**config.mk**
```make
export PLATFORM = asap7
export DESIGN_NAME = pair_uart_tx
export DESIGN_NICKNAME = d
export VERILOG_FILES = /design/src/rtl/pair_uart_tx.sv
export SDC_FILE = /design/constraint.sdc
export NUM_CORES = 1
export LEC_CHECK = 0
export ABC_CLOCK_PERIOD_IN_PS = 1095
export CAP_MARGIN = 20
export CORE_MARGIN = 0.5
export CORE_UTILIZATION = 50
export CORNER = TC
export DETAILED_ROUTE_END_ITERATION = 6
export DONT_BUFFER_PORTS = 1
export HOLD_SLACK_MARGIN = 2.0
export PLACE_DENSITY_LB_ADDON = 0.08
export REMOVE_ABC_BUFFERS = 1
export SLEW_MARGIN = 20
export SYNTH_ARGS = -nofsm -noshare
export SYNTH_HDL_FRONTEND = slang
export SYNTH_SLANG_ARGS = --single-unit
export TNS_END_PERCENT = 100
```
**constraint.sdc**
```tcl
# times in ps, capacitances in fF
create_clock -name clk -period 1095 [get_ports clk]
set_clock_uncertainty 5 [all_clocks]
set_input_delay 219 -clock clk [delete_from_list [all_inputs] [get_ports clk]]
set_output_delay 219 -clock clk [all_outputs]
set_load 2 [all_outputs]
```
**src/rtl/pair_uart_tx.sv**
```systemverilog
// Buffers {lhs,rhs,eol} character pairs in a small FIFO and sends them as UART frames, LSB first.
// Define PAIR_TX_PARITY_EN to insert an even-parity bit after the data bits (8E1 instead of 8N1).
module pair_uart_tx #(
    parameter int CLKS_PER_BIT = 16,
    parameter int DEPTH        = 4
) (
    input  logic                    clk,
    input  logic                    rst_n,
    input  logic                    in_valid,
    output logic                    in_ready,
    input  logic [7:0]              in_lhs,
    input  logic [7:0]              in_rhs,
    input  logic                    in_eol,
    output logic                    tx,
    output logic                    busy,
    output logic [$clog2(DEPTH):0]  fifo_count,
    output logic [2:0]              state_dbg
);

    // Handshake: a pair transfers on a rising clk edge where in_valid and in_ready are both high.
    // in_ready is a flop, so it has no combinational dependence on in_valid.
    // Upstream holds the pair stable while in_ready is low.

    localparam int PW = $clog2(DEPTH);
    localparam int CW = PW + 1;
    localparam logic [7:0]    BAUD_LAST = 8'(CLKS_PER_BIT - 1);
    localparam logic [CW-1:0] FULL      = CW'(DEPTH);

    localparam logic [2:0] S_IDLE   = 3'd0;
    localparam logic [2:0] S_START  = 3'd1;
    localparam logic [2:0] S_DATA   = 3'd2;
    localparam logic [2:0] S_STOP   = 3'd3;
`ifdef PAIR_TX_PARITY_EN
    localparam logic [2:0] S_PARITY = 3'd4;
`endif

    logic [16:0]   mem [DEPTH];
    logic [PW-1:0] wr_ptr, rd_ptr;
    logic [CW-1:0] count_q, count_next;
    logic          push, pop, fifo_has;

    logic [2:0] state, state_next;
    logic [7:0] baud, baud_next;
    logic       baud_done;
    logic [2:0] bit_idx, bit_next;
    logic [1:0] sel, sel_next;
    logic       last_byte;
    logic       hold_eol;
    logic [7:0] hold_lhs, hold_rhs;
    logic [7:0] cur_byte;
    logic       tx_next;

    assign push       = in_valid & in_ready;
    assign fifo_has   = (count_q != '0);
    assign count_next = count_q + CW'(push) - CW'(pop);
    assign baud_done  = (baud == BAUD_LAST);
    assign fifo_count = count_q;
    assign state_dbg  = state;

    // Byte selector: 0 lhs, 1 rhs, 2 CR, 3 LF; CR/LF only follow an eol pair.
    assign last_byte = (sel == 2'd3) || ((sel == 2'd1) && !hold_eol);

    always_comb begin
        case (sel)
            2'd0:    cur_byte = hold_lhs;
            2'd1:    cur_byte = hold_rhs;
            2'd2:    cur_byte = 8'h0D;
            default: cur_byte = 8'h0A;
        endcase
    end

    always_comb begin
        state_next = state;
        sel_next   = sel;
        bit_next   = bit_idx;
        baud_next  = baud_done ? 8'd0 : baud + 8'd1;
        pop        = 1'b0;
        case (state)
            S_IDLE: begin
                baud_next = 8'd0;
                if (fifo_has) begin
                    pop        = 1'b1;
                    sel_next   = 2'd0;
                    state_next = S_START;
                end
            end
            S_START: begin
                if (baud_done) begin
                    bit_next   = 3'd0;
                    state_next = S_DATA;
                end
            end
            S_DATA: begin
                if (baud_done) begin
                    bit_next = bit_idx + 3'd1;
                    if (bit_idx == 3'd7) begin
`ifdef PAIR_TX_PARITY_EN
                        state_next = S_PARITY;
`else
                        state_next = S_STOP;
`endif
                    end
                end
            end
`ifdef PAIR_TX_PARITY_EN
            S_PARITY: begin
                if (baud_done) state_next = S_STOP;
            end
`endif
            S_STOP: begin
                if (baud_done) begin
                    if (!last_byte) begin
                        sel_next   = sel + 2'd1;
                        state_next = S_START;
                    end else if (fifo_has) begin
                        pop        = 1'b1;
                        sel_next   = 2'd0;
                        state_next = S_START;
                    end else begin
                        sel_next   = 2'd0;
                        state_next = S_IDLE;
                    end
                end
            end
            default: begin
                state_next = S_IDLE;
            end
        endcase
    end

    // tx is registered from the current state, so the line lags the FSM by one cycle.
    always_comb begin
        case (state)
            S_START: tx_next = 1'b0;
            S_DATA:  tx_next = cur_byte[bit_idx];
`ifdef PAIR_TX_PARITY_EN
            S_PARITY: tx_next = ^cur_byte;
`endif
            default: tx_next = 1'b1;
        endcase
    end

    always_ff @(posedge clk) begin
        if (push) mem[wr_ptr] <= {in_eol, in_lhs, in_rhs};
    end

    always_ff @(posedge clk or negedge rst_n) begin
        if (!rst_n) begin
            wr_ptr   <= '0;
            rd_ptr   <= '0;
            count_q  <= '0;
            in_ready <= 1'b1;
            state    <= S_IDLE;
            baud     <= 8'd0;
            bit_idx  <= 3'd0;
            sel      <= 2'd0;
            hold_eol <= 1'b0;
            hold_lhs <= 8'd0;
            hold_rhs <= 8'd0;
            tx       <= 1'b1;
            busy     <= 1'b0;
        end else begin
            if (push) wr_ptr <= wr_ptr + 1'b1;
            if (pop) begin
                rd_ptr <= rd_ptr + 1'b1;
                {hold_eol, hold_lhs, hold_rhs} <= mem[rd_ptr];
            end
            count_q  <= count_next;
            in_ready <= (count_next != FULL);
            state    <= state_next;
            baud     <= baud_next;
            bit_idx  <= bit_next;
            sel      <= sel_next;
            tx       <= tx_next;
            // Stays high until the final stop bit has actually left the tx flop.
            busy     <= (state != S_IDLE) || (state_next != S_IDLE) || (count_next != '0);
        end
    end

endmodule

```
**asap7_excerpts/config.mk**
```make
# Some lines of asap7/config.mk
# A value set with ?= is a default, which the design's own settings replace.
export DONT_USE_CELLS          = *x1p*_ASAP7* *xp*_ASAP7*
export DONT_USE_CELLS          += SDF* ICG*
export MIN_ROUTING_LAYER       ?= M2
export MIN_CLK_ROUTING_LAYER   ?= M4
export MAX_ROUTING_LAYER       ?= M7
```
**asap7_excerpts/tech.lef**
```lef
# Some lines of asap7/lef/asap7_tech_1x_201209.lef
LAYER M1
  TYPE ROUTING ;
  DIRECTION VERTICAL ;
  PITCH 0.036 ;
  WIDTH 0.018 ;
END M1
LAYER M2
  TYPE ROUTING ;
  DIRECTION HORIZONTAL ;
  WIDTH 0.018 ;
  PITCH 0.045 0.036 ;
END M2
LAYER M3
  TYPE ROUTING ;
  DIRECTION VERTICAL ;
  PITCH 0.036 ;
  WIDTH 0.018 ;
END M3
LAYER M4
  TYPE ROUTING ;
  DIRECTION HORIZONTAL ;
  PITCH 0.048 ;
  WIDTH 0.024 ;
END M4
LAYER M5
  TYPE ROUTING ;
  DIRECTION VERTICAL ;
  PITCH 0.048 ;
  WIDTH 0.024 ;
END M5
LAYER M6
  TYPE ROUTING ;
  DIRECTION HORIZONTAL ;
  PITCH 0.064 ;
  WIDTH 0.032 ;
END M6
LAYER M7
  TYPE ROUTING ;
  DIRECTION VERTICAL ;
  PITCH 0.064 ;
  WIDTH 0.032 ;
  TYPE ROUTING ;
  DIRECTION VERTICAL ;
END M7
# Some lines of asap7/lef/asap7sc7p5t_28_R_1x_220121a.lef
SITE asap7sc7p5t
  CLASS CORE ;
  SIZE 0.054 BY 0.270 ;
END asap7sc7p5t
```
**asap7_excerpts/setRC.tcl**
```tcl
# Some lines of asap7/setRC.tcl
# kohm/um and fF/um, for estimates until the routed wires are extracted.
set_layer_rc -layer M2 -resistance 4.62311E-02 -capacitance 1.84542E-01
set_layer_rc -layer M3 -resistance 3.63251E-02 -capacitance 1.53955E-01
set_layer_rc -layer M4 -resistance 2.03083E-02 -capacitance 1.89434E-01
set_layer_rc -layer M5 -resistance 1.93005E-02 -capacitance 1.71593E-01
set_layer_rc -layer M6 -resistance 1.18619E-02 -capacitance 1.76146E-01
set_layer_rc -layer M7 -resistance 1.25311E-02 -capacitance 1.47030E-01
set_wire_rc -signal -resistance 3.23151E-02 -capacitance 1.73323E-01
set_wire_rc -clock -resistance 5.13971E-02 -capacitance 1.44549E-01
```
**asap7_excerpts/cells.lib**
```liberty
/* Excerpt of the cell library that the flow read, with its values unchanged. It holds, for a
   selection of cell families, the type with the most instances after synthesis of the first run.
   Some cells of the worst setup path after synthesis of the first run are included. Delay tables
   are given for some arcs of that path, cut to the rows and columns near its slews and loads. Units
   and nominal conditions, the same in each file, are given once. Other cells, attributes and tables
   are omitted. */
/* asap7/lib/NLDM/asap7sc7p5t_AO_RVT_TT_nldm_211120.lib.gz */
library (asap7sc7p5t_AO_RVT_TT_nldm_211120) {
  delay_model : table_lookup;
  capacitive_load_unit (1,ff);
  leakage_power_unit : "1pW";
  time_unit : "1ps";
  voltage_unit : "1V";
  nom_temperature : 25;
  nom_voltage : 0.7;
  operating_conditions (PVT_0P7V_25C) {
    process : 1;
    temperature : 25;
    voltage : 0.7;
  }
  lu_table_template (delay_template_7x7_x1) {
    variable_1 : input_net_transition;
    variable_2 : total_output_net_capacitance;
  }
  cell (AO21x1_ASAP7_75t_R) {
    area : 0.08748;
    leakage_power () {
      value : 121.333;
    }
    pin (Y) {
      direction : output;
      function : "(A1 * A2) + (B)";
    }
    pin (A1) {
      direction : input;
      capacitance : 0.556025;
    }
    pin (A2) {
      direction : input;
      capacitance : 0.57002;
    }
    pin (B) {
      direction : input;
      capacitance : 0.570737;
    }
  }
  cell (AOI21x1_ASAP7_75t_R) {
    area : 0.11664;
    pin (Y) {
      direction : output;
      function : "(!A1 * !B) + (!A2 * !B)";
      timing () {
        related_pin : "A2";
        timing_sense : negative_unate;
        timing_type : combinational;
        cell_rise (delay_template_7x7_x1) {
          index_1 ("5, 10, 20");
          index_2 ("0.72, 1.44, 2.88, 5.76");
          values ( \
            "10.2534, 13.0825, 18.6841, 29.846", \
            "11.6247, 14.4887, 20.0967, 31.2791", \
            "14.1163, 17.1697, 22.8172, 33.9947" \
          );
        }
      }
    }
    pin (A1) {
      direction : input;
      capacitance : 1.11252;
    }
    pin (A2) {
      direction : input;
      capacitance : 0.963289;
    }
    pin (B) {
      direction : input;
      capacitance : 1.13437;
    }
  }
}
/* asap7/lib/NLDM/asap7sc7p5t_INVBUF_RVT_TT_nldm_220122.lib.gz */
library (asap7sc7p5t_INVBUF_RVT_TT_nldm_211120) {
  lu_table_template (delay_template_7x7_x1) {
    variable_1 : input_net_transition;
    variable_2 : total_output_net_capacitance;
  }
  cell (INVx1_ASAP7_75t_R) {
    area : 0.04374;
    pin (Y) {
      direction : output;
      function : "!A";
      timing () {
        related_pin : "A";
        timing_sense : negative_unate;
        timing_type : combinational;
        cell_fall (delay_template_7x7_x1) {
          index_1 ("10, 20, 40");
          index_2 ("0.72, 1.44");
          values ( \
            "7.71302, 10.1596", \
            "10.1061, 13.3743", \
            "13.269, 17.8226" \
          );
        }
      }
    }
    pin (A) {
      direction : input;
      capacitance : 0.619928;
    }
  }
}
/* asap7/lib/NLDM/asap7sc7p5t_SEQ_RVT_TT_nldm_220123.lib */
library (asap7sc7p5t_SEQ_RVT_TT_nldm_220123) {
  cell (DFFHQNx1_ASAP7_75t_R) {
    area : 0.2916;
    leakage_power () {
      value : 229.737;
    }
    pin (QN) {
      direction : output;
      function : "IQN";
    }
    pin (CLK) {
      direction : input;
      capacitance : 0.474736;
    }
    pin (D) {
      direction : input;
      capacitance : 0.558822;
    }
    ff (IQN,IQNN) {
      clocked_on : "CLK";
      next_state : "!D";
    }
  }
}
/* asap7/lib/NLDM/asap7sc7p5t_SIMPLE_RVT_TT_nldm_211120.lib.gz */
library (asap7sc7p5t_SIMPLE_RVT_TT_nldm_211120) {
  lu_table_template (delay_template_7x7_x1) {
    variable_1 : input_net_transition;
    variable_2 : total_output_net_capacitance;
  }
  cell (AND2x2_ASAP7_75t_R) {
    area : 0.08748;
    pin (Y) {
      direction : output;
      function : "(A * B)";
      timing () {
        related_pin : "B";
        timing_sense : positive_unate;
        timing_type : combinational;
        cell_fall (delay_template_7x7_x1) {
          index_1 ("5, 10");
          index_2 ("2.88, 5.76");
          values ( \
            "22.1021, 27.4", \
            "23.8095, 29.1045" \
          );
        }
      }
    }
    pin (A) {
      direction : input;
      capacitance : 0.483326;
    }
    pin (B) {
      direction : input;
      capacitance : 0.526322;
    }
  }
  cell (NAND2x1_ASAP7_75t_R) {
    area : 0.08748;
    leakage_power () {
      value : 91.2355;
    }
    pin (Y) {
      direction : output;
      function : "(!A) + (!B)";
    }
    pin (A) {
      direction : input;
      capacitance : 0.990183;
    }
    pin (B) {
      direction : input;
      capacitance : 0.990331;
    }
  }
  cell (NOR2x1_ASAP7_75t_R) {
    area : 0.08748;
    leakage_power () {
      value : 82.0628;
    }
    pin (Y) {
      direction : output;
      function : "(!A * !B)";
    }
    pin (A) {
      direction : input;
      capacitance : 1.00136;
    }
    pin (B) {
      direction : input;
      capacitance : 1.01718;
    }
  }
  cell (OR2x4_ASAP7_75t_R) {
    area : 0.11664;
    pin (Y) {
      direction : output;
      function : "(A) + (B)";
      timing () {
        related_pin : "B";
        timing_sense : positive_unate;
        timing_type : combinational;
        cell_fall (delay_template_7x7_x1) {
          index_1 ("20, 40");
          index_2 ("2.88, 5.76");
          values ( \
            "36.6373, 40.6862", \
            "43.3626, 47.377" \
          );
        }
      }
    }
    pin (A) {
      direction : input;
      capacitance : 0.505422;
    }
    pin (B) {
      direction : input;
      capacitance : 0.519953;
    }
  }
}
```
=== Word level (Yosys, flattened, before mapping) ===
Memories as Yosys holds them, arrays and structs flattened. A register that Yosys moved wholly into a read port is not among the register bits.
Cells that the tools add are included.

* Output and inout bits: 9
* Memories: 1
* Input port bits: 20
* Register bits after elaboration: 26
* Memory bits (writable): 68
* Word-level logic and storage cells: 76

{| class="wikitable"
|+ Memory list
! memory !! depth !! bits a word !! rd ports !! clocked after memory_dff !! write ports !! RTL line !! RTL
|-
| mem || 4 || 17 || 1 || 1 || 1 || 37 || <nowiki>logic [16:0] mem [DEPTH];</nowiki>
|}

* Eq/ne operators: 13
* Bitwise operators: 1
* Mux-type cells: 27
* $lt $le $gt $ge: 1
* Reduce and logical (&&, ||, !) cells: 16
* Add/subtract/negate cells: 7

{| class="wikitable"
|+ Operator list
! kind !! count
|-
| $pmux W8 S3 || 1
|-
| $mux W3 || 7
|-
| $mux W8 || 2
|-
| $pmux W3 S4 || 1
|-
| $reduce_bool A3 Y1 || 4
|-
| $add A8 B1 Y8 const B || 1
|-
| $eq A8 B4 Y1 const B || 1
|-
| $mux W1 || 8
|-
| $ne A2 B2 Y1 const B || 4
|-
| $add A2 B1 Y2 const B || 3
|-
| $eq A3 B2 Y1 const B || 2
|-
| $mux W2 || 3
|-
| $pmux W3 S2 || 1
|-
| $reduce_and A3 Y1 || 2
|-
| $eq A2 B2 Y1 const B || 2
|-
| $lt A3 B4 Y1 const B || 1
|-
| $pmux W1 S2 || 2
|-
| $pmux W2 S2 || 1
|-
| $reduce_bool A2 Y1 || 2
|-
| $add A3 B1 Y3 || 1
|-
| $add A3 B1 Y3 const B || 1
|-
| $bmux W1 S3 || 1
|-
| $eq A3 B1 Y1 const B || 1
|-
| $eq A3 B3 Y1 const B || 1
|-
| other kinds (9) || 12
|}

=== Logic depth before layout (Yosys ltp) ===
Gate-level depths: netlist of the first run.

* Depth in word-level cells: 9
* Mapped depth: 12
* Gate-level depth less buffers: 9

=== Least setup slack after synthesis of the first run ===
No wires, ideal clock.

* Path kind: input-to-reg
* Start: input port in_valid
* End: register busy
* Slack: 643.9 ps
* Stages on the path: 7
* Arrival: 437.6 ps
* Library setup time: 8.4 ps
* Buffers on the path: 1
* Required time: 1081.6 ps
* Path through: AND2x2 OR2x4 BUFx4f AOI21x1 FAx1 AND5x1 INVx1

* Cells in the longest elaborated chain, start to end: 5

{| class="wikitable"
|+ RTL lines
! element !! RTL line !! RTL
|-
| start: declaration || 9 || <nowiki>input logic in_valid,</nowiki>
|-
| $and A1 B1 Y1 || 53 || <nowiki>assign push = in_valid & in_ready;</nowiki>
|-
| $add A3 B1 Y3 || 55 || <nowiki>assign count_next = count_q + CW'(push) - CW'(pop);</nowiki>
|-
| $sub A3 B1 Y3 || 55 ||
|-
| $reduce_bool A3 Y1 || 176 || <nowiki>busy <= (state != S_IDLE) || (state_next != S_IDLE) || (count_next != '0);</nowiki>
|-
| $logic_or A1 B1 Y1 || 176 ||
|-
| end signal: assignment || 176 ||
|-
| end: declaration || 15 || <nowiki>output logic busy,</nowiki>
|}

No other way between the ends.
A chain may end at the register's enable or synchronous reset.

=== Worst setup path after layout of the first run ===
* Start: register state[0] (netlist: state_dbg[0])
* End: register busy

* Cells in the longest elaborated chain, start to end: 6
* Elaborated cells on any way between the ends: 17
* Those cells by class: add/sub (1); eq/ne (3); mux (7); reduce/logical (6)

{| class="wikitable"
|+ RTL lines
! element !! RTL line !! RTL
|-
| start: declaration || 42 || <nowiki>logic [2:0] state, state_next;</nowiki>
|-
| start signal: assignment || 170 || <nowiki>state <= state_next;</nowiki>
|-
| parallel branches: the longest is 5 deep, another holds $sub A3 B1 Y3 || n/a ||
|-
| $logic_or A1 B1 Y1 * || 176 ||
|}

Every way passes the cells marked *.

=== Use of the excerpt's cells after synthesis of the first run ===
{| class="wikitable"
|+ Instances and area
! cell type !! count !! area (um^2)
|-
| AO21x1 || 97 || 8.486
|-
| DFFHQNx1 || 68 || 19.829
|-
| NAND2x1 || 66 || 5.774
|-
| NOR2x1 || 57 || 4.986
|-
| INVx1 || 55 || 2.406
|-
| AND2x2 || 27 || 2.362
|-
| AOI21x1 || 6 || 0.700
|-
| OR2x4 || 2 || 0.233
|-
| other types (29) || 198 || 32.586
|-
| all cells || 576 || 77.361
|}

=== Slew, load and delay along the worst setup path after synthesis of the first run ===
No wires, ideal clock.

* Path kind: input-to-reg
* Arrival at the input port: 219.0 ps

{| class="wikitable"
|+ Arcs
! cell type !! arc !! edges !! input slew (ps) !! load capacitance (fF) !! cell delay (ps) !! output arrival (ps)
|-
| AND2x2 || B to Y || fall to fall || 0.0 || 5.37 || 25.0 || 244.0
|-
| OR2x4 || B to Y || fall to fall || 22.7 || 1.00 || 34.9 || 278.9
|-
| BUFx4f || A to Y || fall to fall || 12.0 || 2.96 || 20.2 || 299.0
|-
| AOI21x1 || A2 to Y || fall to rise || 9.7 || 1.49 || 14.6 || 313.7
|-
| FAx1 || CI to SN || rise to rise || 27.6 || 2.08 || 65.4 || 379.1
|-
| AND5x1 || B to Y || rise to rise || 72.6 || 0.62 || 49.8 || 428.9
|-
| INVx1 || A to Y || rise to fall || 17.0 || 0.56 || 8.7 || 437.6
|}

* Arrival: 437.6 ps
* Required time: 1081.6 ps
* Slack: 643.9 ps

==> results of run 1 <==
[metal layers]
metal	up-vias	track usage (%)	routed length, um
M7	-	0	0
M6	0	0	0
M5	0	2.224	28
M4	24	3.044	82
M3	171	17.71	600
M2	2605	20.63	526
M1	1875	-	-
[cell families (layout without fill, tap and decap cells)]
logic type      count (synthesis)  in the layout  synth area share (%)
xor+xnor                       10             10                 2.073
simple gates                  184            184                 21.18
fa+ha+maj                       1              1                0.2639
other cells                     2             43                0.1131
compound gates                176            176                 22.58
buf+inv                        93             76                 7.576
flops                         110            110                 46.21
[critical path: cells and delay by family (launching register included)]
family	cells	cell delay (ps)
simple gates	3	165
compound gates	3	138
flops	1	113
fa+ha+maj	1	72
buf+inv	1	8
[cell type report]
type | instances | area (um^2) | share of cell area (%)
Clock buffer | 13 | 1.516 | 1.882
Clock inverter | 3 | 0.3208 | 0.3981
Inverter | 56 | 2.464 | 3.058
Multi-Input combinational cell | 371 | 35.66 | 44.26
Sequential cell | 110 | 35.75 | 44.37
Tap cell | 90 | 2.624 | 3.257
Tie cell | 43 | 1.881 | 2.334
Timing Repair Buffer | 4 | 0.3499 | 0.4343
[through the flow]
| step | power [W] | cell area, um^2 | setup WS, ps | util, % |
|---|---|---|---|---|
| after global routing | 0.0004153 | 80.57 | 546.5 | 53.62 |
| after floorplan | 0.0003253 | 75.76 | 612.4 | - |
| after global placement | 0.0003361 | 78.73 | 575.7 | 52.40 |
| final | 0.0003995 | 80.57 | 548.4 | 53.62 |
| after CTS | 0.0004021 | 80.57 | 562.4 | 53.62 |
| after detailed placement | 0.0003386 | 78.73 | 569.7 | 52.40 |
[power groups by stage]
| stage | sequential (W) | combinational (W) | clock [W] |
|---|---|---|---|
| 6_report | 0.000202 | 0.000132 | 0.0000656 |
| 3_3_place_gp | 0.000206 | 0.000130 | 0 |
| 3_5_place_dp | 0.000207 | 0.000132 | 0 |
| 5_1_grt | 0.000204 | 0.000140 | 0.0000704 |
| 2_1_floorplan | 0.000204 | 0.000121 | 0 |
| 4_1_cts | 0.000202 | 0.000133 | 0.0000674 |
[final timing paths]
kind / startpoint / end / slack (ps) / depth (start not counted)
min reg2reg: mem[3][4]$_DFFE_PP_ / mem[3][4]$_DFFE_PP_ / 59 / 2
min in group asynchronous: rst_n / wr_ptr[1]$_DFFE_PN0P_ / 118 / 0
min: mem[3][4]$_DFFE_PP_ / mem[3][4]$_DFFE_PP_ / 59 / 2
max reg2reg: state_dbg[0]$_DFF_PN0_ / busy$_DFF_PN0_ / 548 / 8
max in group asynchronous: rst_n / tx$_DFF_PN1_ / 940 / 0
max: state_dbg[0]$_DFF_PN0_ / busy$_DFF_PN0_ / 548 / 8
[sequential cells by signal, indices dropped and copies added, names as in the netlist, 3 cells and up]
name / cells
hold_rhs: 8
mem: 68
hold_lhs: 8
baud: 8
fifo_count: 3
bit_idx: 3
[placed cells by master (no fill, tap or decap), drive strengths merged, types with 7 or more instances in the layout]
master,count
AO21,97
DFFHQN,68
NAND2,67
INV,59
NOR2,57
DFFASRHQN,42
TIEHI,42
OA21,40
AND2,27
OA211,18
BUF,17
AND3,12
OR3,8
XNOR2,7
==> impl_metrics.env, run 1 <==
export IMPL_grt_max_degree=50
export IMPL_die_h_um=13.44
export IMPL_routedWlPerCell_um=1.793
export IMPL_cts_buffer_depth=2
export IMPL_hp_class="reg2reg"
export IMPL_status="finished, final reports clean"
export IMPL_clockPowerShare_pct=16.4
export IMPL_p_comb_share_pct=33.1
export IMPL_cp_start_kind="flip-flop"
export IMPL_crit_path_max_incr_delay_ps=113
export IMPL_crit_required_ps=1140
export IMPL_via_per_inst=6.775
export IMPL_synthTopCellsByCount="97 x AO21x1, 68 x DFFHQNx1, 66 x NAND2x1, 57 x NOR2x1, 55 x INVx1"
export IMPL_initial_core_util_pct=51.49
export IMPL_n_antenna_cell=0
export IMPL_grt_pass1_vias=4410
export IMPL_rows=45
export IMPL_dp_cells=674
export IMPL_pwr_share_seq_pct=50.5
export IMPL_cts_hold_buf=0
export IMPL_gp_congestion=0.5356
export IMPL_hpwl_um=840.3
export IMPL_coreArea_um2=150.2
export IMPL_timing_final_crit_share_pct=49.92
export IMPL_synth_area_leaders="DFFHQNx1 26%, DFFASRHQNx1 21%, AO21x1 11%"
export IMPL_io_pin_count=29
export IMPL_yosysSeqAreaShare_pct=46.21
export IMPL_syn_inst=576
export IMPL_ant_nets=0
export IMPL_synth_top_area_share_pct=25.63
export IMPL_dieArea_um2=180.6
export IMPL_cts_root_buf="BUFx4"
export IMPL_first_pass_iters=3
export IMPL_fmax_mhz=1830
export IMPL_ys_types=37
export IMPL_drive_gt1_share_pct=21.33
export IMPL_syn_to_final_growth_pct=4.147
export IMPL_vias=4675
export IMPL_power_leakage_nw=63.76
export IMPL_crit_type="reg2reg"
export IMPL_p_sw_w=0.0001255
export IMPL_io_buffers=0
export IMPL_htreeDepth=3
export IMPL_globalRouteTotalUtil_pct=8.916
export IMPL_drt_iter0_drc=103
export IMPL_yosys_warnings=1
export IMPL_avgSynthCellArea_um2=0.1343
export IMPL_globalRoute_totalOverflow=0
export IMPL_fillerInstances=797
export IMPL_grt_pass1_wl_um=2048
export IMPL_ctsResizeCount=0
export IMPL_synth_most_common_cell="AO21x1"
export IMPL_synth_area_um2=77.36
export IMPL_power_share_switching_pct=31.41
export IMPL_whs_ps=59.29
export IMPL_slew_violations=0
export IMPL_cp_slowest_cell="DFFASRHQNx1"
export IMPL_setup_violations=0
export IMPL_synth_seq_cells=110
export IMPL_synth_area_leader_cell="DFFHQNx1"
export IMPL_grt_setup_unrepaired="no"
export IMPL_clk_pin_slew_ps=30
export IMPL_clock_sinks=110
export IMPL_critical_path_arrival_ps=592
export IMPL_postCtsSetupRepairBufs=0
export IMPL_end_kind="flip-flop"
export IMPL_die_w_um=13.44
export IMPL_nNetsFinal=616
export IMPL_drv_cap=0
export IMPL_cts_tree="done"
export IMPL_drc=0
export IMPL_synth_ff_type="DFFHQNx1"
export IMPL_drt_total_wl_um=1237
export IMPL_p_int_w=0.0002740
export IMPL_stdcell_count=690
export IMPL_tns_ps=0
export IMPL_post_route_min_period_ps=546.6
export IMPL_cts_made_buffers=9
export IMPL_tightest_slew_ps=190.9
export IMPL_postSynth_asyncResetShare_pct=38.18
export IMPL_crit_path_cell_trace="NAND2x2, OA31x2, AO211x2, OR2x4, AOI21x1, FAx1, AND5x1, INVx1"
export IMPL_slew_limit_headroom_pct=40.36
export IMPL_vdd_ir_drop_max_mv=1.178
export IMPL_clk_latency_ps=68
export IMPL_hold_viol=0
export IMPL_p_per_area_nw_per_um2=4959
export IMPL_worstPathMaxFanout=39
Note: power is estimated with default switching activity, not from simulation.
==> inputs of run 2 (changes only) <==
Settings changed: ABC_CLOCK_PERIOD_IN_PS 1095 to 480.
Clock period 1095 ps to 480 ps, I/O delays scaled along.
==> impl_metrics.env, run 2 (synthesized netlist as in run 1, its figures left out) <==
export IMPL_endpoint="in_ready$_DFF_PN1_"
export IMPL_timing_final_crit_share_pct=87.63
export IMPL_end_kind="flip-flop"
export IMPL_n_antenna_cell=0
export IMPL_drv_cap=0
export IMPL_setup_violations=0
export IMPL_rrSetupSlack_ps=59
export IMPL_globalRouteTotalUtil_pct=8.907
export IMPL_drt_total_wl_um=1241
export IMPL_via_per_inst=6.654
export IMPL_nNetsFinal=622
export IMPL_coreArea_um2=150.2
export IMPL_r2r_end="in_ready$_DFF_PN1_"
export IMPL_r2r_start="state_dbg[1]$_DFF_PN0_"
export IMPL_rows=45
export IMPL_syn_to_final_growth_pct=5.504
export IMPL_grt_setup_unrepaired="no"
export IMPL_initial_core_util_pct=51.49
export IMPL_cts_buffer_depth=2
export IMPL_die_w_um=13.44
export IMPL_gp_congestion=0.5325
export IMPL_first_pass_iters=3
export IMPL_top_register="mem"
export IMPL_power_leakage_nw=65.33
export IMPL_routedWlPerCell_um=1.783
export IMPL_die_h_um=13.44
export IMPL_drive_gt1_share_pct=22.11
export IMPL_fillerInstances=803
export IMPL_p_per_area_nw_per_um2=11260
export IMPL_hp_class="in2reg"
export IMPL_status="finished, final reports clean"
export IMPL_post_route_min_period_ps=420.6
export IMPL_worstPathMaxFanout=14
export IMPL_grt_pass1_wl_um=2034
export IMPL_drt_iter0_drc=81
export IMPL_cts_tree="done"
export IMPL_postCtsSetupRepairBufs=0
export IMPL_io_buffers=0
export IMPL_cp_startpoint="state_dbg[1]$_DFF_PN0_"
export IMPL_vias=4631
export IMPL_io_pin_count=29
export IMPL_vdd_ir_drop_max_mv=2.657
export IMPL_final_common_cell="AO21x1"
export IMPL_cts_made_buffers=9
export IMPL_cts_root_buf="BUFx4"
export IMPL_clk_latency_ps=69
export IMPL_cp_start_kind="flip-flop"
export IMPL_slew_limit_headroom_pct=39.67
export IMPL_hold_viol=0
export IMPL_reg2regPathDepth=8
export IMPL_tns_ps=0
export IMPL_tightest_slew_ps=193.1
export IMPL_globalRoute_totalOverflow=0
export IMPL_post_route_util_pct=54.32
export IMPL_htreeDepth=3
export IMPL_grt_pass1_vias=4288
export IMPL_final_cell_mix="97 x AO21x1, 68 x DFFHQNx1, 66 x NAND2x1, 57 x NOR2x1, 55 x INVx1"
export IMPL_dieArea_um2=180.6
export IMPL_slew_violations=0
export IMPL_hp_start="in_rhs[1]"
export IMPL_ctsResizeCount=0
export IMPL_clock_sinks=110
export IMPL_ant_nets=0
export IMPL_drc=0
export IMPL_grt_max_degree=43
export IMPL_critical_path_arrival_ps=469
export IMPL_largest_reg_flops=68
export IMPL_cts_hold_buf=1
export IMPL_crit_type="reg2reg"
export IMPL_crit_required_ps=528
export IMPL_fmax_mhz=2377
export IMPL_hpwl_um=832.4
export IMPL_clk_pin_slew_ps=33
## run 2: layout make-up
cell class	instances	area (um^2)	share of cell area, %
clock buffers	11	1.298	1.590
clock inverters	5	0.9623	1.179
inverters	56	2.464	3.019
multi-input cells	371	35.66	43.69
flip-flops and latches	110	35.75	43.80
well taps	90	2.624	3.215
tie cells	43	1.881	2.304
repair buffers	10	0.9769	1.197
## run 2: worst min path at each step
stage,endpoint,slack [ps],cells after the start
after CTS,mem[2][16]$_DFFE_PP_,18,1
after global placement,mem[0][7]$_DFFE_PP_,60,2
after global routing,mem[1][1]$_DFFE_PP_,12,1
after floorplan,mem[0][0]$_DFFE_PP_,59,2
after detailed placement,mem[0][5]$_DFFE_PP_,60,2
final,mem[1][1]$_DFFE_PP_,21,1
## run 2: through the flow
| stage | setup WS (ps) | cell area, um^2 | hold slack [ps] | total power [W] | cells |
|---|---|---|---|---|---|
| finish | 59.37 | 81.62 | 20.95 | 0.0009189 | 696 |
| global route | 46.70 | 81.62 | 12.26 | 0.0009541 | 696 |
| CTS | 61.08 | 81.62 | 18.05 | 0.0009255 | 696 |
| detailed placement | 67.49 | 79.29 | 60.11 | 0.0007743 | 679 |
| global placement | 75.89 | 79.29 | 60.13 | 0.0007693 | 679 |
| floorplan | -2.621 | 75.76 | 58.82 | 0.0007421 | 580 |
## run 2: worst max-delay path, cell delays in order, from the launching register on
cell and delay (ps):
DFFASRHQNx1 105, NAND2x2 58, OA31x2 40, AO211x2 27
OR2x4 30, AOI21x1 12, FAx1 73, NAND2x1 28
OR2x2 23
## run 2: power by group
part / internal [W] / total [W] / switching (W)
clock: 0.0000574 / 0.000153 / 0.0000960
sequential: 0.000397 / 0.000461 / 0.0000638
combinational: 0.000168 / 0.000305 / 0.000137
total: 0.000623 / 0.000919 / 0.000296
## run 2: routing by layer
| metal | global-route usage, % | share of wire [%] | routed length (um) |
|---|---|---|---|
| M2 | 21.30 | 43 | 529 |
| M3 | 17.30 | 48 | 599 |
| M4 | 2.933 | 6.9 | 86 |
| M5 | 2.108 | 2.0 | 25 |
| M6 | 0 | 0 | 0 |
| M7 | 0 | 0 | 0 |
==> inputs of run 3 (changes only) <==
==> constraint.sdc (replaced) <==
# times in ps, capacitances in fF
create_clock -name clk -period 480 [get_ports clk]
set_clock_uncertainty 5 [all_clocks]
set_input_delay 72 -clock clk [delete_from_list [all_inputs] [get_ports clk]]
set_output_delay 72 -clock clk [all_outputs]
set_load 2 [all_outputs]
==> impl_metrics.env, run 3 (synthesized netlist as in run 1, its figures left out) <==
export IMPL_status="finished, final reports clean"
export IMPL_globalRouteTotalUtil_pct=9.117
export IMPL_setup_violations=0
export IMPL_dieArea_um2=180.6
export IMPL_power_leakage_nw=66.49
export IMPL_cts_root_buf="BUFx4"
export IMPL_cts_made_buffers=9
export IMPL_p_per_area_nw_per_um2=11140
export IMPL_drv_cap=0
export IMPL_rrSetupSlack_ps=59
export IMPL_initial_core_util_pct=51.49
export IMPL_cp_start_kind="flip-flop"
export IMPL_final_common_cell="AO21x1"
export IMPL_hpwl_um=832.4
export IMPL_rows=45
export IMPL_crit_required_ps=528
export IMPL_drt_iter0_drc=58
export IMPL_fin_area_um2=82.86
export IMPL_placed_cell_area_um2=79.29
export IMPL_final_cell_mix="97 x AO21x1, 68 x DFFHQNx1, 66 x NAND2x1, 57 x NOR2x1, 55 x INVx1"
export IMPL_hp_class="in2reg"
export IMPL_reg2regPathDepth=8
export IMPL_drive_gt1_share_pct=24.24
export IMPL_ant_nets=0
export IMPL_clock_sinks=110
export IMPL_vdd_ir_drop_max_mv=2.665
export IMPL_ctsResizeCount=0
export IMPL_post_route_util_pct=55.15
export IMPL_vias=4754
export IMPL_nNetsFinal=639
export IMPL_die_h_um=13.44
export IMPL_slew_violations=0
export IMPL_r2r_start="state_dbg[1]$_DFF_PN0_"
export IMPL_gp_congestion=0.5325
export IMPL_fmax_mhz=2376
export IMPL_clk_latency_ps=69
export IMPL_r2r_end="in_ready$_DFF_PN1_"
export IMPL_die_w_um=13.44
export IMPL_dp_cells=679
export IMPL_worstPathMaxFanout=14
export IMPL_drt_total_wl_um=1270
export IMPL_grt_setup_unrepaired="no"
export IMPL_slew_limit_headroom_pct=39.87
export IMPL_tightest_slew_ps=192.4
export IMPL_clk_pin_slew_ps=33
export IMPL_fillerInstances=815
export IMPL_first_pass_iters=2
export IMPL_coreArea_um2=150.2
export IMPL_largest_reg_flops=68
export IMPL_cp_startpoint="state_dbg[1]$_DFF_PN0_"
export IMPL_post_route_min_period_ps=420.9
export IMPL_postCtsSetupRepairBufs=0
export IMPL_grt_pass1_vias=4379
export IMPL_grt_pass1_wl_um=2076
export IMPL_routedWlPerCell_um=1.781
export IMPL_hold_viol=0
export IMPL_timing_final_crit_share_pct=87.69
export IMPL_cts_tree="done"
export IMPL_io_buffers=0
export IMPL_htreeDepth=3
export IMPL_critical_path_arrival_ps=469
export IMPL_stdcell_count=713
export IMPL_top_register="mem"
export IMPL_n_antenna_cell=0
export IMPL_globalRoute_totalOverflow=0
export IMPL_crit_type="reg2reg"
export IMPL_grt_max_degree=43
export IMPL_io_pin_count=29
export IMPL_via_per_inst=6.668
export IMPL_end_kind="flip-flop"
export IMPL_finalPower_w=0.0009227
export IMPL_cts_buffer_depth=2
export IMPL_syn_to_final_growth_pct=7.106
export IMPL_drc=0
export IMPL_endpoint="in_ready$_DFF_PN1_"
export IMPL_tns_ps=0
## run 3: cell types whose count changed in the layout (fill, tap and decap cells not counted)
| cell | delta |
|---|---|
| BUFx2 | +17 |
## run 3: where the power goes
part,internal (W),leakage [nW],switching (W)
clock,0.0000574,2.36,0.0000960
sequential,0.000397,22.0,0.0000639
combinational,0.000170,42.1,0.000138
## run 3: how the worst min path moves through the flow
stage,end,slack [ps],from,cells past startpoint
4_1_cts,mem[0][4]$_DFFE_PP_,10,in_rhs[4],2
3_3_place_gp,in_ready$_DFF_PN1_,44,rst_n,0
3_5_place_dp,in_ready$_DFF_PN1_,44,rst_n,0
2_1_floorplan,in_ready$_DFF_PN1_,40,rst_n,0
5_1_grt,mem[0][4]$_DFFE_PP_,5,in_rhs[4],2
6_report,mem[0][4]$_DFFE_PP_,13,in_rhs[4],2
## run 3: metrics by stage
stage               hold slack (ps)  setup slack (ps)
global route                  4.836             46.70
finish                        12.60             59.11
global placement              43.82             75.89
detailed placement            44.39             67.49
CTS                           10.08             61.08
floorplan                     40.33            -2.621
## run 3: final cells by class
class / instances / area, um^2 / area share, %
timing repair buffer: 27 / 2.216 / 2.675
inverter: 56 / 2.464 / 2.974
clock inverter: 5 / 0.9623 / 1.161
tap: 90 / 2.624 / 3.167
multi-input combinational: 371 / 35.66 / 43.04
sequential: 110 / 35.75 / 43.15
tie: 43 / 1.881 / 2.270
clock buffer: 11 / 1.298 / 1.566
## run 3: critical path: stages (launching register included)
cell,delay (ps)
DFFASRHQNx1,105
NAND2x2,58
OA31x2,40
AO211x2,27
OR2x4,30
AOI21x1,12
FAx1,73
NAND2x1,28
OR2x2,23
## run 3: repair_timing
| action | in CTS | in global routing |
|---|---|---|
| hold buffers | 18 | 0 |
| endpoints found under the hold margin | 92 | 0 |
| endpoints found under the setup margin | 0 | 0 |
## run 3: layer usage
metal	GRT usage, %	wire length, um	vias up
M1	-	-	1921
M7	0	0	-
M5	1.969	21	0
M6	0	0	0
M2	21.85	530	2615
M4	3.022	99	25
M3	17.79	617	193
